<file path="src/rtl/alu_pkg.sv">
// Shared opcodes, FSM states and helpers for the sequential EX-stage ALU.
// MUL/DIVU/REMU are the iterative ops; everything else completes in one cycle.
package alu_pkg;

  localparam logic [3:0] OP_AND  = 4'b0000;
  localparam logic [3:0] OP_OR   = 4'b0001;
  localparam logic [3:0] OP_ADD  = 4'b0010;
  localparam logic [3:0] OP_XOR  = 4'b0011;
  localparam logic [3:0] OP_SLTU = 4'b0101;
  localparam logic [3:0] OP_SUB  = 4'b0110;
  localparam logic [3:0] OP_SLT  = 4'b0111;
  localparam logic [3:0] OP_SLL  = 4'b1000;
  localparam logic [3:0] OP_SRL  = 4'b1001;
  localparam logic [3:0] OP_SRA  = 4'b1010;
  localparam logic [3:0] OP_MUL  = 4'b1100;
  localparam logic [3:0] OP_DIVU = 4'b1110;
  localparam logic [3:0] OP_REMU = 4'b1111;

  typedef enum logic [1:0] {
    ST_IDLE = 2'd0,
    ST_BUSY = 2'd1,
    ST_DONE = 2'd2
  } state_t;

  function automatic logic is_mdu_op(
    input logic [3:0] op
  );
    return (op == OP_MUL) ||
           (op == OP_DIVU) ||
           (op == OP_REMU);
  endfunction

endpackage

</file>
<file path="src/rtl/seq_muldiv_unit.sv">
// Iterative shift-add multiplier and restoring divider, one bit per cycle.
// done is raised during the last iteration; result then shows the final value.
module seq_muldiv_unit
  import alu_pkg::*;
#(
  parameter int N = 32
) (
  input  logic         clk,
  input  logic         rst,
  input  logic         start,
  input  logic [3:0]   op,
  input  logic [N-1:0] a,
  input  logic [N-1:0] b,
  output logic         done,
  output logic [N-1:0] result
);

  localparam int CW = $clog2(N);

  logic          run;
  logic [CW-1:0] cnt;
  logic [3:0]    op_q;
  logic [N-1:0]  acc;
  logic [N-1:0]  sh;
  logic [N-1:0]  opd;
  logic [N-1:0]  acc_nx;
  logic [N-1:0]  sh_nx;
  logic [N-1:0]  opd_nx;
  logic [N:0]    part;
  logic [N:0]    trial;
  logic          fits;

  // MUL: acc=product, sh=multiplier, opd=multiplicand.
  // DIV: acc=remainder, sh=dividend/quotient, opd=divisor.
  always_comb begin
    part   = {acc, sh[N-1]};
    trial  = part - {1'b0, opd};
    fits   = (part >= {1'b0, opd});
    acc_nx = acc;
    sh_nx  = sh;
    opd_nx = opd;
    if (op_q == OP_MUL) begin
      acc_nx = sh[0] ? acc + opd : acc;
      sh_nx  = sh >> 1;
      opd_nx = opd << 1;
    end else begin
      acc_nx = fits ? trial[N-1:0] : part[N-1:0];
      sh_nx  = {sh[N-2:0], fits};
    end
  end

  assign done   = run && (cnt == CW'(N-1));
  assign result = (op_q == OP_DIVU) ? sh_nx : acc_nx;

  always_ff @(posedge clk or negedge rst) begin
    if (!rst) begin
      run  <= 1'b0;
      cnt  <= '0;
      op_q <= '0;
      acc  <= '0;
      sh   <= '0;
      opd  <= '0;
    end else if (start) begin
      run  <= 1'b1;
      cnt  <= '0;
      op_q <= op;
      acc  <= '0;
      sh   <= (op == OP_MUL) ? b : a;
      opd  <= (op == OP_MUL) ? a : b;
    end else if (run) begin
      acc <= acc_nx;
      sh  <= sh_nx;
      opd <= opd_nx;
      cnt <= cnt + 1'b1;
      if (done) begin
        run <= 1'b0;
      end
    end
  end

endmodule

</file>
<file path="src/rtl/seq_alu.sv">
// Handshaked EX-stage ALU: single-cycle logic/arith/shift ops plus an
// optional iterative MUL/DIVU/REMU path, with registered result and flags.
module seq_alu
  import alu_pkg::*;
#(
  parameter int N      = 32,
  parameter bit EN_MDU = 1'b1
) (
  input  logic         clk,
  input  logic         rst,
  input  logic         in_valid,
  output logic         in_ready,
  input  logic [3:0]   sel,
  input  logic [N-1:0] A,
  input  logic [N-1:0] B,
  output logic         out_valid,
  input  logic         out_ready,
  output logic [N-1:0] ALUout,
  output logic         ZeroFlag,
  output logic         NegFlag,
  output logic         CarryFlag,
  output logic         OvfFlag
);

  localparam int SW = $clog2(N);

  state_t        state;
  logic          accept;
  logic          mdu_go;
  logic          md_start;
  logic          md_done;
  logic [N-1:0]  md_result;
  logic [SW-1:0] shamt;
  logic [N:0]    sum;
  logic [N:0]    dif;
  logic [N-1:0]  res;
  logic          c;
  logic          v;

  assign accept   = in_valid && in_ready;
  assign mdu_go   = EN_MDU && is_mdu_op(sel);
  assign md_start = accept && mdu_go;
  assign shamt    = B[SW-1:0];

  // SUB as A + ~B + 1 so the carry out reads as "no borrow".
  assign sum = {1'b0, A} + {1'b0, B};
  assign dif = {1'b0, A} + {1'b0, ~B} + {{N{1'b0}}, 1'b1};

  always_comb begin
    res = '0;
    c   = 1'b0;
    v   = 1'b0;
    unique case (sel)
      OP_AND:  res = A & B;
      OP_OR:   res = A | B;
      OP_XOR:  res = A ^ B;
      OP_ADD: begin
        res = sum[N-1:0];
        c   = sum[N];
        v   = (A[N-1] == B[N-1]) && (sum[N-1] != A[N-1]);
      end
      OP_SUB: begin
        res = dif[N-1:0];
        c   = dif[N];
        v   = (A[N-1] != B[N-1]) && (dif[N-1] != A[N-1]);
      end
      OP_SLT:  res = {{(N-1){1'b0}}, $signed(A) < $signed(B)};
      OP_SLTU: res = {{(N-1){1'b0}}, A < B};
      OP_SLL:  res = A << shamt;
      OP_SRL:  res = A >> shamt;
      OP_SRA:  res = $unsigned($signed(A) >>> shamt);
      default: res = '0;
    endcase
  end

  generate
    if (EN_MDU) begin : g_mdu
      seq_muldiv_unit #(
        .N(N)
      ) u_muldiv (
        .clk   (clk),
        .rst   (rst),
        .start (md_start),
        .op    (sel),
        .a     (A),
        .b     (B),
        .done  (md_done),
        .result(md_result)
      );
    end else begin : g_no_mdu
      assign md_done   = 1'b0;
      assign md_result = '0;
    end
  endgenerate

  always_ff @(posedge clk or negedge rst) begin
    if (!rst) begin
      state     <= ST_IDLE;
      in_ready  <= 1'b1;
      out_valid <= 1'b0;
      ALUout    <= '0;
      ZeroFlag  <= 1'b0;
      NegFlag   <= 1'b0;
      CarryFlag <= 1'b0;
      OvfFlag   <= 1'b0;
    end else begin
      unique case (state)
        ST_IDLE: begin
          if (accept) begin
            in_ready <= 1'b0;
            if (mdu_go) begin
              state <= ST_BUSY;
            end else begin
              state     <= ST_DONE;
              out_valid <= 1'b1;
              ALUout    <= res;
              ZeroFlag  <= (res == '0);
              NegFlag   <= res[N-1];
              CarryFlag <= c;
              OvfFlag   <= v;
            end
          end
        end
        ST_BUSY: begin
          if (md_done) begin
            state     <= ST_DONE;
            out_valid <= 1'b1;
            ALUout    <= md_result;
            ZeroFlag  <= (md_result == '0);
            NegFlag   <= md_result[N-1];
            CarryFlag <= 1'b0;
            OvfFlag   <= 1'b0;
          end
        end
        ST_DONE: begin
          if (out_ready) begin
            state     <= ST_IDLE;
            out_valid <= 1'b0;
            in_ready  <= 1'b1;
          end
        end
        default: begin
          state     <= ST_IDLE;
          out_valid <= 1'b0;
          in_ready  <= 1'b1;
        end
      endcase
    end
  end

endmodule

</file>
<file path="config.mk">
export PLATFORM = ihp-sg13g2
export DESIGN_NAME = seq_alu
export DESIGN_NICKNAME = d
export VERILOG_FILES = /design/src/rtl/alu_pkg.sv /design/src/rtl/seq_muldiv_unit.sv /design/src/rtl/seq_alu.sv
export SDC_FILE = /design/constraint.sdc
export NUM_CORES = 1
export LEC_CHECK = 0
export BUFFER_PORTS_ARGS = -buffer_cell sg13g2_buf_2
export CAP_MARGIN = 5
export CORE_ASPECT_RATIO = 0.6
export CORE_MARGIN = 25
export CORE_UTILIZATION = 51
export CTS_BUF_LIST = sg13g2_buf_4
export CTS_CLUSTER_DIAMETER = 80
export CTS_CLUSTER_SIZE = 5
export DETAILED_ROUTE_END_ITERATION = 10
export HOLD_SLACK_MARGIN = 0.03
export PLACE_DENSITY = 0.68
export SETUP_SLACK_MARGIN = 0.1
export SYNTH_ARGS = -nofsm -noshare
export SYNTH_HDL_FRONTEND = slang
export SYNTH_SLANG_ARGS = --single-unit
</file>
<file path="constraint.sdc">
create_clock -name clk -period 4.3 [get_ports clk]
set_clock_uncertainty 0.05 [all_clocks]
set_input_delay 0.215 -clock clk [delete_from_list [all_inputs] [get_ports clk]]
set_output_delay 0.215 -clock clk [all_outputs]
set_load 0.02 [all_outputs]
</file>
==> results of run 1 <==
## state kept, by name, indices dropped and copies added (netlist names), 2 cells and up
name,flops
ALUout,32
g_mdu.u_muldiv.acc,32
g_mdu.u_muldiv.opd,32
g_mdu.u_muldiv.sh,32
g_mdu.u_muldiv.cnt,5
g_mdu.u_muldiv.op_q,4
state,2
## cell type report
class                      count  share of cell area
timing repair buffer         529              0.0975
sequential                   145               0.168
clock buffer                  49              0.0168
inverter                     122              0.0159
clock inverter                15             0.00193
multi-input combinational   2845               0.700
## cells in the final DEF, fill, tap and decap left out, types with 15 or more instances in the layout
master and n:
sg13g2_a221oi_1 96, sg13g2_mux4_1 59, sg13g2_or2_1 42, sg13g2_nand2_1 519, sg13g2_buf_1 405, sg13g2_nand2b_1 87, sg13g2_a21o_1 63, sg13g2_nand4_1 45
sg13g2_buf_2 115, sg13g2_nor2b_1 58, sg13g2_or4_1 15, sg13g2_nand3b_1 18, sg13g2_o21ai_1 471, sg13g2_nor4_1 36, sg13g2_and3_1 23, sg13g2_nor2_1 315
sg13g2_nor3_1 86, sg13g2_xnor2_1 112, sg13g2_a21oi_1 241, sg13g2_inv_1 131, sg13g2_dfrbpq_1 145, sg13g2_nand3_1 160, sg13g2_mux2_1 129, sg13g2_or3_1 30
sg13g2_buf_4 50, sg13g2_xor2_1 43, sg13g2_a22oi_1 82, sg13g2_and2_1 76
## worst paths after layout
path / slack [ns] / start / cells after the start / end
setup / recovery: 0.41 / g_mdu.u_muldiv.opd[2]$_DFFE_PN0P_ / 19 / ZeroFlag$_DFFE_PN0P_
hold / removal: 0.06 / B[22] / 5 / g_mdu.u_muldiv.sh[22]$_DFFE_PN0P_
setup reg to reg: 0.41 / g_mdu.u_muldiv.opd[2]$_DFFE_PN0P_ / 19 / ZeroFlag$_DFFE_PN0P_
hold reg to reg: 0.24 / OvfFlag$_DFFE_PN0P_ / 2 / OvfFlag$_DFFE_PN0P_
max in group asynchronous: 2.83 / rst / 5 / g_mdu.u_muldiv.cnt[1]$_DFFE_PN0P_
min in group asynchronous: 0.40 / rst / 2 / ALUout[27]$_DFFE_PN0P_
## cells by family (layout without fill, tap and decap cells)
family,Yosys count,count (layout)
multiplexers,188,188
flip-flops,145,145
XOR/XNOR,155,155
buffers and inverters,611,715
AO/OA/AOI/OAI,964,964
AND/OR/NAND/NOR,1538,1538
## stage by stage
| stage | instance area [sq um] | total power, W |
|---|---|---|
| 2_1_floorplan | 42000 | 0.00791 |
| 3_3_place_gp | 41400 | 0.00926 |
| 4_1_cts | 42300 | 0.0103 |
| 6_report | 42300 | 0.0105 |
| 5_1_grt | 42300 | 0.0111 |
| 3_5_place_dp | 41400 | 0.00942 |
## power groups by stage
| stage | clock (W) | combinational, W | sequential [W] |
|---|---|---|---|
| global placement | 0 | 0.00611 | 0.00315 |
| finish | 0.000842 | 0.00651 | 0.00316 |
| global route | 0.000905 | 0.00700 | 0.00321 |
| detailed placement | 0 | 0.00625 | 0.00317 |
| CTS | 0.000833 | 0.00630 | 0.00315 |
| floorplan | 0 | 0.00499 | 0.00292 |
## critical path, cell delays in order, from the launching register on
cell and delay [ns]:
sg13g2_dfrbpq_1 0.24, sg13g2_buf_1 0.18, sg13g2_inv_1 0.08, sg13g2_a221oi_1 0.22, sg13g2_or3_1 0.20, sg13g2_and2_1 0.12, sg13g2_o21ai_1 0.20, sg13g2_a22oi_1 0.30
sg13g2_a21o_1 0.27, sg13g2_buf_1 0.18, sg13g2_buf_1 0.23, sg13g2_a21oi_1 0.12, sg13g2_xnor2_1 0.13, sg13g2_a21oi_1 0.12, sg13g2_or4_1 0.24, sg13g2_nor4_1 0.18
sg13g2_nand4_1 0.24, sg13g2_nor4_2 0.18, sg13g2_nand4_1 0.16, sg13g2_o21ai_1 0.11
## cell usage after synthesis (all sizes together) (15+ instances only)
library cell | n | area share
nor3 | 90 | 0.020
and2 | 76 | 0.016
nand4 | 45 | 0.012
inv | 122 | 0.016
a22oi | 82 | 0.021
nor4 | 40 | 0.011
nor2b | 59 | 0.013
o21ai | 471 | 0.10
a221oi | 96 | 0.033
and3 | 23 | 0.0070
or3 | 30 | 0.0091
nand3b | 18 | 0.0054
nand2 | 523 | 0.091
nor2 | 318 | 0.055
dfrbpq | 145 | 0.17
nand2b | 89 | 0.019
or2 | 42 | 0.0091
a21oi | 252 | 0.056
a21o | 63 | 0.019
xor2 | 43 | 0.015
mux2 | 129 | 0.056
mux4 | 59 | 0.054
or4 | 15 | 0.0052
buf | 489 | 0.11
xnor2 | 112 | 0.039
nand3 | 160 | 0.035
## metal layers
metal | vias to the layer above | track usage
Metal1 | 12800 | -
Metal2 | 12600 | 0.285
Metal3 | 1542 | 0.258
Metal4 | 189 | 0.00628
Metal5 | - | 0.0152
==> impl_summary.txt, run 1 <==
----------------------------------------------------
[Clocking]
  H-tree levels ... 5
  CTS Root Buffer Type ... sg13g2_buf_4
  Post_cts resized ... 0
  Quantity of hold-fixing buffers added after cts ... 8
  Total CTS buffers ... roughly 50
  CTS tree ... built
  Post CTS Setup Buffer Count ... 0
  Number of sinks driven by the clock tree ... around 150
  Bufs on Longest Clock Path ... 3
  Latest clock arrival within the worst-skew pair ... ~0.44 ns
  Clock transition time at the flip-flop clock pins of the worst setup and hold paths ... about 0.05 ns

[STA]
  Final critical path time including I/O delays and setup ... between 3 and 4 ns
  Number of max-fanout violations in the final report ... 1
  Final-report max-slew violation count ... 0
  Unrepaired setup endpoints after global routing ... no
  Total of endpoints with negative setup slack in the final report ... 0
  Number of endpoints with negative hold slack in the final report ... 0
  Maximum achievable frequency ... about 260 MHz
  Sum of negative setup slack ... 0 ns
  Slew @ Worst Pin ... around 0.64 ns
  Worst relative slew slack ... 0.746
  Period utilisation layout ... 0.904
  Worst Hold Slack ... around 0.063 ns
  Worst setup slack after layout ... 0.413 ns

[Detailed routing]
  Via count of the routed design ... between 20000 and 30000
  Routed wire length on Metal4 ... around 8.6 mm
  Final wirelength ... about 130 mm
  Total length of routed Metal3 wires ... approximately 64 mm
  Violation count after the first detailed-routing iteration ... around 2400
  Max Used Layer ... Metal5
  Length of the first detailed-routing pass in iterations ... 5
  Count of unresolved DRC violations after routing ... 0
  Length of routed wiring on Metal2 ... 50.3 mm
  Drt wl/cell ... 34.4 um
  Remaining antenna violation count after routing ... 0
  Detail-routed via count per cell ... about 7.3

[Logic synthesis]
  Dominant combinational cell family by area after synthesis ... simple AND/OR/NAND/NOR gates
  Sequential cell area fraction in the yosys report ... 0.169
  Cell area after technology mapping ... between 40000 and 50000 sq um
  Area fraction in compound gates after synthesis ... 0.231
  Post-Synthesis Mean Instance Area ... around 12 sq um
  Portion of netlist area occupied by mux cells ... 0.109
  Number of distinct standard cells referenced by the synthesized netlist ... 39
  Post-synthesis simple-gate area fraction ... 0.312
  XOR/XNOR share of the synthesized area ... 0.0536
  Post-synth top flop ... sg13g2_dfrbpq_1
  Total of warnings raised by yosys ... 1
  Number of synthesized register bits ... 145
  Net count after synthesis ... between 3000 and 4000
  Post-Syn Instances ... roughly 3600

[Cells and area]
  Non-filler instance count after layout ... between 3000 and 4000
  Multi-input logic area ... 29600 sq um
  Number of nets at the end of the flow ... between 3000 and 4000
  Post-Route Utilization ... 0.522
  Count of filler cells inserted in the layout ... between 4000 and 5000
  Antenna diode instance count ... 0
  Sequential cell area ... between 7000 and 8000 sq um
  Ratio of cells with drive above 1 in the final layout ... 0.0540
  Relative area change from synthesis to final layout ... 0.778%

[Power]
  Maximum resistive drop on vdd ... 6.94 mV
  Clock network fraction of design power ... 0.080
  Total power divided by cell area ... 248 nW/um^2
  Part of the total power dissipated in sequential elements ... 0.301
  Gate power share ... 0.619
  Power Internal ... about 0.0055 W
  Switching component of the power ... between 0.005 and 0.006 W
  Sw Share ... 0.477
  P_leak ... ~2600 nW

[Global routing]
  Initial antenna violation count ... 0
  Pin count of the biggest net entering global routing ... 17
  Via count of the first global-routing pass ... between 20000 and 30000
  Global-route total usage across every layer ... 0.141
  GR Overflow Total ... 0
  First-pass GRT wire length ... approximately 190 mm

[Floorplan]
  Tap cell instance count ... 0
  Floorplan row count ... 58
  Area of the die ... ~110000 sq um
  Die span in x ... 420 um
  Core region area ... roughly 81000 sq um
  Initial Util ... 0.518
  Number of top-level design ports ... 110
  Floorplan die height ... roughly 270 um

[Critical path]
  Critical Path End Type ... flip-flop
  Launching element type of the critical path ... flip-flop
  Required time worst endpoint ... around 4.6 ns
  Crit path arrival time ... approximately 4.1 ns
  Setup Crit Path Kind ... flip-flop to flip-flop
  CP max FO ... 8

[Place]
  Dpl cells ... 3633
  Final weighted congestion in routability-driven placement ... 0.725
  Half-perimeter wire length after placement ... 107 mm
  Count of port buffers added during placement ... 109
  Pre-CTS worst setup slack ... 0.359 ns

[Outcome]
  Status ... complete, but fails checks
  Violated checks ... fanout limit

[Job]
  Max-cap violations ... 0

[Worst hold path]
  Hold WC Path Type ... input port to flip-flop

----------------------------------------------------
Power figures use the tool's default switching activity.
==> run 2, diff against run 1 <==
--- a/config.mk
+++ b/config.mk
@@ -10,7 +10,6 @@
 export CORE_ASPECT_RATIO = 0.6
 export CORE_MARGIN = 25
 export CORE_UTILIZATION = 51
-export CTS_BUF_LIST = sg13g2_buf_4
 export CTS_CLUSTER_DIAMETER = 80
 export CTS_CLUSTER_SIZE = 5
 export DETAILED_ROUTE_END_ITERATION = 10
==> run 2 against run 1 <==
The flow still finishes with violations (fanout limit). Power rose by 14%. Combinational power barely moved. Sequential cell count did not move. Wire length rose by 0.36%. Global-route usage rose by 0.059 points. Cell area rose by 3.3%. Critical path type unchanged. Largest cell class unchanged.
==> impl_summary.txt, run 2 (synthesized netlist as in run 1, its figures left out) <==
----------------------------------------------------
[Global routing]
  First-pass GRT wire length ... 190 mm (was 189 mm)
  Metal4 track demand over resource ... 0.00620 (was 0.00628)
  Global-route total usage across every layer ... 0.141 (about the same)
  Grt peak-use layer ... Metal2 (unchanged)
  GR Overflow Total ... 0 (unchanged)
  Via count of the first global-routing pass ... 26300 (about the same)
  Metal3 track demand over resource in global routing ... 0.256 (was 0.258)
  Pin count of the biggest net entering global routing ... 17 (unchanged)
  Metal2 demand-to-capacity share in global routing ... 0.287 (was 0.285)
  Initial antenna violation count ... 0 (unchanged)

[Worst hold path]
  Hold WC Path Type ... input port to asynchronous set/reset pin (was input port to flip-flop)

[STA]
  Slew @ Worst Pin ... 0.644 ns (was 0.637 ns)
  Final critical path time including I/O delays and setup ... 3.90 ns (was 3.89 ns)
  Total of endpoints with negative setup slack in the final report ... 0 (unchanged)
  Worst Hold Slack ... 0.153 ns (was 0.0630 ns)
  Worst setup slack after layout ... 0.396 ns (was 0.413 ns)
  Maximum achievable frequency ... 256 MHz (was 257 MHz)
  Final-report max-slew violation count ... 0 (unchanged)
  Unrepaired setup endpoints after global routing ... no (unchanged)
  Period utilisation layout ... 0.908 (was 0.904)
  Number of endpoints with negative hold slack in the final report ... 0 (unchanged)
  Sum of negative setup slack ... 0 ns (unchanged)
  Number of max-fanout violations in the final report ... 1 (unchanged)
  Worst relative slew slack ... 0.743 (was 0.746)

[Cells and area]
  Antenna diode instance count ... 0 (unchanged)
  Number of nets at the end of the flow ... 3758 (was 3764)
  Relative area change from synthesis to final layout ... 4.14% (was 0.778%)
  Final cell area excluding filler cells ... 43700 sq um (was 42300 sq um)
  Most common cell after layout, fill and taps aside ... sg13g2_nand2_1 (unchanged)
  Non-filler instance count after layout ... 3699 (was 3705)
  Ratio of cells with drive above 1 in the final layout ... 0.0541 (was 0.0540)
  Leading cell types in the layout, fill and taps excluded ... sg13g2_nand2_1 (519), sg13g2_o21ai_1 (471), sg13g2_buf_1 (405) (unchanged)

[Power]
  Maximum resistive drop on vdd ... 7.57 mV (was 6.94 mV)
  Total power divided by cell area ... 274 nW/um^2 (was 248 nW/um^2)
  P_leak ... 2540 nW (was 2580 nW)

[Critical path]
  Largest incremental delay on the critical path ... 0.30 ns (about the same)
  Required time worst endpoint ... 4.41 ns (was 4.55 ns)
  Most prevalent standard cell on the critical path ... sg13g2_buf_1 (unchanged)
  Setup Crit Path Kind ... flip-flop to flip-flop (unchanged)
  Crit path arrival time ... 4.02 ns (was 4.14 ns)
  Critical Path End Type ... flip-flop (unchanged)
  Launching element type of the critical path ... flip-flop (unchanged)
  CP max FO ... 8 (unchanged)
  CP cell instances ... buf_1 -> inv_1 -> a221oi_1 -> or3_1 -> and2_1 -> o21ai_1 -> a22oi_1 -> a21o_1 -> buf_1 -> buf_1 -> a21oi_1 -> xnor2_1 -> a21oi_1 -> or4_1 -> nor4_1 -> nand4_1 -> nor4_2 -> nand4_1 -> o21ai_1 (unchanged)
  Slowest library cell on the worst path ... sg13g2_nand4_1 (was sg13g2_a22oi_1)

[Place]
  Half-perimeter wire length after placement ... 107 mm (unchanged)
  Final weighted congestion in routability-driven placement ... 0.725 (unchanged)
  Cell area after placement ... 41400 sq um (unchanged)
  Pre-CTS worst setup slack ... 0.359 ns (unchanged)
  Count of port buffers added during placement ... 109 (unchanged)
  Dpl cells ... 3633 (unchanged)

[Clocking]
  Latest clock arrival within the worst-skew pair ... 0.30 ns (was 0.44 ns)
  Post CTS Setup Buffer Count ... 0 (unchanged)
  Bufs on Longest Clock Path ... 3 (unchanged)
  Clock transition time at the flip-flop clock pins of the worst setup and hold paths ... 0.02 ns (was 0.05 ns)
  CTS tree ... built (unchanged)
  Number of sinks driven by the clock tree ... 145 (unchanged)
  CTS Root Buffer Type ... sg13g2_buf_16 (was sg13g2_buf_4)
  Total CTS buffers ... 49 (unchanged)
  H-tree levels ... 5 (unchanged)

[Detailed routing]
  Violation count after the first detailed-routing iteration ... 2517 (was 2427)
  Routed wire length on Metal4 ... 8.51 mm (was 8.63 mm)
  Length of the first detailed-routing pass in iterations ... 5 (unchanged)
  Count of unresolved DRC violations after routing ... 0 (unchanged)
  Length of routed wiring on Metal2 ... 50.8 mm (was 50.3 mm)
  Detail-routed via count per cell ... 7.35 (was 7.30)
  Total length of routed Metal3 wires ... 63.5 mm (was 64.2 mm)
  Final wirelength ... 128 mm (was 127 mm)
  Remaining antenna violation count after routing ... 0 (unchanged)
  Drt wl/cell ... 34.6 um (was 34.4 um)
  Via count of the routed design ... 27200 (was 27100)

[Floorplan]
  Tap cell instance count ... 0 (unchanged)
  Area of the die ... 114000 sq um (unchanged)
  Floorplan row count ... 58 (unchanged)
  Floorplan die height ... 272 um (unchanged)
  Number of top-level design ports ... 110 (unchanged)
  Core region area ... 81000 sq um (unchanged)
  Die span in x ... 420 um (unchanged)
  Initial Util ... 0.518 (unchanged)

[Outcome]
  Status ... complete, but fails checks (unchanged)
  Violated checks ... fanout limit (unchanged)

[Job]
  Max-cap violations ... 0 (unchanged)

----------------------------------------------------
-- run 2: changes by cell type in the layout (fill, tap and decap cells not counted) --
| cell | delta |
|---|---|
| sg13g2_buf_16 | +49 |
| sg13g2_buf_4 | -49 |
| sg13g2_dlygate4sd3_1 | -6 |
-- run 2: layer usage --
metal	vias up	share of wire
Metal2	12500	0.40
Metal3	1672	0.50
Metal4	243	0.066
Metal1	12800	-
Metal5	-	0.039
-- run 2: worst paths after layout --
| kind | startpoint | endpoint | slack [ns] | cells after the start |
|---|---|---|---|---|
| worst min-delay path | rst | ALUout[27]$_DFFE_PN0P_ | 0.15 | 1 |
| worst max-delay path | g_mdu.u_muldiv.opd[2]$_DFFE_PN0P_ | ZeroFlag$_DFFE_PN0P_ | 0.40 | 19 |
| min in group clk | B[10] | g_mdu.u_muldiv.sh[10]$_DFFE_PN0P_ | 0.17 | 5 |
| worst max register to register | g_mdu.u_muldiv.opd[2]$_DFFE_PN0P_ | ZeroFlag$_DFFE_PN0P_ | 0.40 | 19 |
| max in group asynchronous | rst | g_mdu.u_muldiv.cnt[1]$_DFFE_PN0P_ | 3.09 | 4 |
| worst min register to register | OvfFlag$_DFFE_PN0P_ | OvfFlag$_DFFE_PN0P_ | 0.24 | 2 |
-- run 2: area by class of cell --
type	count	area [sq um]
clock buffers	49	2220
clock inverters	15	81.6
fillers	4803	37300
inverters	122	675
multi-input cells	2845	29600
flip-flops and latches	145	7100
repair buffers	523	4030
-- run 2: through the flow --
stage	util	power [W]
after CTS	0.540	0.0118
after detailed placement	0.511	0.00942
after global placement	0.511	0.00926
after floorplan	-	0.00791
final	0.540	0.0120
after global routing	0.540	0.0126
-- run 2: power breakdown --
| part | internal (W) | switching (W) |
|---|---|---|
| Combinational | 0.00238 | 0.00411 |
| Clock | 0.00166 | 0.000639 |
| Sequential | 0.00269 | 0.000484 |
-- run 2: worst max-delay path, delay by kind of cell (launching register included) --
kind | cells | cell delay, ns
xor gates and xnor gates | 1 | 0.14
buffers and inverters | 4 | 0.66
AOI/OAI and AO/OA | 7 | 1.28
and+or+nand+nor | 7 | 1.40
DFF | 1 | 0.23
-- run 2: timing repair --
item / 4_1_cts / 5_1_grt
endpoints found under the hold margin: 2 / 0
resized for setup: 0 / 0
hold buffers: 2 / 0
==> run 3, diff against run 2 <==
--- a/config.mk
+++ b/config.mk
@@ -8,13 +8,15 @@
 export BUFFER_PORTS_ARGS = -buffer_cell sg13g2_buf_2
 export CAP_MARGIN = 5
 export CORE_ASPECT_RATIO = 0.6
-export CORE_MARGIN = 25
+export CORE_MARGIN = 20
 export CORE_UTILIZATION = 51
 export CTS_CLUSTER_DIAMETER = 80
 export CTS_CLUSTER_SIZE = 5
 export DETAILED_ROUTE_END_ITERATION = 10
+export GPL_ROUTABILITY_DRIVEN = 0
 export HOLD_SLACK_MARGIN = 0.03
 export PLACE_DENSITY = 0.68
+export RECOVER_POWER = 50
 export SETUP_SLACK_MARGIN = 0.1
 export SYNTH_ARGS = -nofsm -noshare
 export SYNTH_HDL_FRONTEND = slang
==> run 3 against run 2 <==
The flow still finishes with violations (fanout limit). Power grew 0.20%. Maximum frequency shrank 0.12%. Worst setup slack lost 0.0046 ns. Sequential share of layout area is essentially flat. Die area shrank 6.0%. Combinational power is essentially flat. Critical path type unchanged. Largest power group unchanged.
==> impl_summary.txt, run 3 (synthesized netlist as in run 1, its figures left out) <==
----------------------------------------------------
[Outcome]
  Status ... complete, but fails checks (unchanged)
  Violated checks ... fanout limit (unchanged)

[Floorplan]
  Number of top-level design ports ... 110 (unchanged)
  Floorplan die height ... 262 um (was 272 um)
  Initial Util ... 0.518 (about the same)
  Tap cell instance count ... 0 (unchanged)
  Floorplan row count ... 58 (unchanged)
  Die span in x ... 410 um (was 420 um)
  Area of the die ... 108000 sq um (was 114000 sq um)
  Core region area ... 81100 sq um (was 81000 sq um)

[STA]
  Sum of negative setup slack ... 0 ns (unchanged)
  Unrepaired setup endpoints after global routing ... no (unchanged)
  Slew @ Worst Pin ... 0.728 ns (was 0.644 ns)
  Worst setup slack after layout ... 0.391 ns (was 0.396 ns)
  Number of endpoints with negative hold slack in the final report ... 0 (unchanged)
  Worst relative slew slack ... 0.710 (was 0.743)
  Final critical path time including I/O delays and setup ... 3.91 ns (was 3.90 ns)
  Maximum achievable frequency ... 256 MHz (about the same)
  Number of max-fanout violations in the final report ... 1 (unchanged)
  Final-report max-slew violation count ... 0 (unchanged)
  Period utilisation layout ... 0.909 (was 0.908)
  Worst Hold Slack ... 0.106 ns (was 0.153 ns)
  Total of endpoints with negative setup slack in the final report ... 0 (unchanged)

[Detailed routing]
  Length of routed wiring on Metal2 ... 50.8 mm (about the same)
  Routed wire length on Metal4 ... 9.20 mm (was 8.51 mm)
  Length of the first detailed-routing pass in iterations ... 5 (unchanged)
  Drt wl/cell ... 35.0 um (was 34.6 um)
  Detail-routed via count per cell ... 7.40 (was 7.35)
  Count of unresolved DRC violations after routing ... 0 (unchanged)
  Violation count after the first detailed-routing iteration ... 2586 (was 2517)
  Total length of routed Metal3 wires ... 65.7 mm (was 63.5 mm)
  Final wirelength ... 130 mm (was 128 mm)
  Remaining antenna violation count after routing ... 0 (unchanged)
  Via count of the routed design ... 27400 (was 27200)

[Global routing]
  Grt peak-use layer ... Metal2 (unchanged)
  Metal4 track demand over resource ... 0.00685 (was 0.00620)
  GR Overflow Total ... 0 (unchanged)
  Metal2 demand-to-capacity share in global routing ... 0.308 (was 0.287)
  Global-route total usage across every layer ... 0.152 (was 0.141)
  First-pass GRT wire length ... 192 mm (was 190 mm)
  Initial antenna violation count ... 0 (unchanged)
  Pin count of the biggest net entering global routing ... 17 (unchanged)
  Metal3 track demand over resource in global routing ... 0.281 (was 0.256)
  Via count of the first global-routing pass ... 26400 (was 26300)

[Place]
  Half-perimeter wire length after placement ... 107 mm (about the same)
  Count of port buffers added during placement ... 109 (unchanged)
  Dpl cells ... 3633 (unchanged)
  Pre-CTS worst setup slack ... 0.419 ns (was 0.359 ns)

[Critical path]
  Critical Path End Type ... flip-flop (unchanged)
  Setup Crit Path Kind ... flip-flop to flip-flop (unchanged)
  Required time worst endpoint ... 4.42 ns (was 4.41 ns)
  CP max FO ... 8 (unchanged)
  Crit path arrival time ... 4.03 ns (was 4.02 ns)
  Launching element type of the critical path ... flip-flop (unchanged)

[Clocking]
  Number of sinks driven by the clock tree ... 145 (unchanged)
  Clock transition time at the flip-flop clock pins of the worst setup and hold paths ... 0.02 ns (about the same)
  CTS Root Buffer Type ... sg13g2_buf_16 (unchanged)
  Post CTS Setup Buffer Count ... 0 (unchanged)
  Total CTS buffers ... 49 (unchanged)
  Post_cts resized ... 0 (unchanged)
  CTS tree ... built (unchanged)
  Latest clock arrival within the worst-skew pair ... 0.31 ns (was 0.30 ns)
  H-tree levels ... 5 (unchanged)
  Bufs on Longest Clock Path ... 3 (unchanged)

[Cells and area]
  Leading cell types in the layout, fill and taps excluded ... sg13g2_nand2_1 (519), sg13g2_o21ai_1 (471), sg13g2_buf_1 (436) (was sg13g2_nand2_1 (519), sg13g2_o21ai_1 (471), sg13g2_buf_1 (405))
  Antenna diode instance count ... 0 (unchanged)
  Ratio of cells with drive above 1 in the final layout ... 0.0457 (was 0.0541)
  Most common cell after layout, fill and taps aside ... sg13g2_nand2_1 (unchanged)
  Count of filler cells inserted in the layout ... 4838 (was 4803)
  Relative area change from synthesis to final layout ... 4.03% (was 4.14%)
  Number of nets at the end of the flow ... 3758 (unchanged)
  Non-filler instance count after layout ... 3699 (unchanged)

[Power]
  P_leak ... 2540 nW (about the same)
  Total power ... 0.0120 W (about the same)
  Total power divided by cell area ... 274 nW/um^2 (about the same)
  Maximum resistive drop on vdd ... 13.0 mV (was 7.57 mV)

[Worst hold path]
  Hold WC Path Type ... input port to flip-flop (was input port to asynchronous set/reset pin)

[Job]
  Max-cap violations ... 0 (unchanged)

----------------------------------------------------
run 3: changes by cell type in the layout (fill, tap and decap cells not counted):
cell,previous run,this run
sg13g2_buf_1,405,436
sg13g2_buf_2,115,82
sg13g2_buf_4,1,3
run 3: worst paths after layout:
check | startpoint | endpoint | slack (ns) | depth (start not counted)
max | g_mdu.u_muldiv.opd[0]$_DFFE_PN0P_ | ZeroFlag$_DFFE_PN0P_ | 0.39 | 19
min | out_ready | state[1]$_DFFE_PN0P_ | 0.11 | 3
max reg2reg | g_mdu.u_muldiv.opd[0]$_DFFE_PN0P_ | ZeroFlag$_DFFE_PN0P_ | 0.39 | 19
min reg2reg | ALUout[10]$_DFFE_PN0P_ | ALUout[10]$_DFFE_PN0P_ | 0.23 | 2
max in group asynchronous | rst | ALUout[12]$_DFFE_PN0P_ | 2.59 | 6
min in group asynchronous | rst | g_mdu.u_muldiv.acc[27]$_DFFE_PN0P_ | 0.43 | 2
run 3: per-stage QoR:
stage | cell area [sq um] | util
global route | 43700 | 0.539
detailed placement | 41400 | 0.511
global placement | 41400 | 0.511
CTS | 43800 | 0.539
finish | 43700 | 0.539
floorplan | 42000 | -
run 3: metal layers:
metal | share of wire | vias to the layer above
Metal3 | 0.51 | 1759
Metal4 | 0.071 | 200
Metal2 | 0.39 | 12700
Metal1 | - | 12800
Metal5 | 0.030 | -
run 3: what timing repair did:
action	CTS	global route
hold endpoints to repair	2	0
hold buffers	2	0
setup endpoints to repair	0	1
run 3: layout make-up:
cell class | count | area [sq um] | area share
inverters | 122 | 675 | 0.0154
multi-input cells | 2845 | 29600 | 0.678
clock inverters | 15 | 81.6 | 0.00187
flip-flops and latches | 145 | 7100 | 0.163
clock buffers | 49 | 2220 | 0.0509
repair buffers | 523 | 3980 | 0.0912
run 3: worst max-delay path, cell delays in order, from the launching register on:
cell	delay, ns
sg13g2_dfrbpq_1	0.23
sg13g2_buf_1	0.14
sg13g2_nand2b_1	0.09
sg13g2_a221oi_1	0.19
sg13g2_or3_1	0.20
sg13g2_and2_1	0.12
sg13g2_o21ai_1	0.16
sg13g2_a22oi_1	0.30
sg13g2_a21o_1	0.28
sg13g2_buf_1	0.21
sg13g2_buf_1	0.22
sg13g2_a21oi_2	0.11
sg13g2_xnor2_1	0.15
sg13g2_o21ai_1	0.12
sg13g2_or4_1	0.24
sg13g2_nor4_1	0.17
sg13g2_nand4_1	0.36
sg13g2_nor4_2	0.19
sg13g2_nand4_1	0.15
sg13g2_o21ai_1	0.10
run 3: report_power, final:
group	switching [W]	internal (W)
logic	0.00413	0.00236
clock network	0.000680	0.00166
registers	0.000474	0.00269
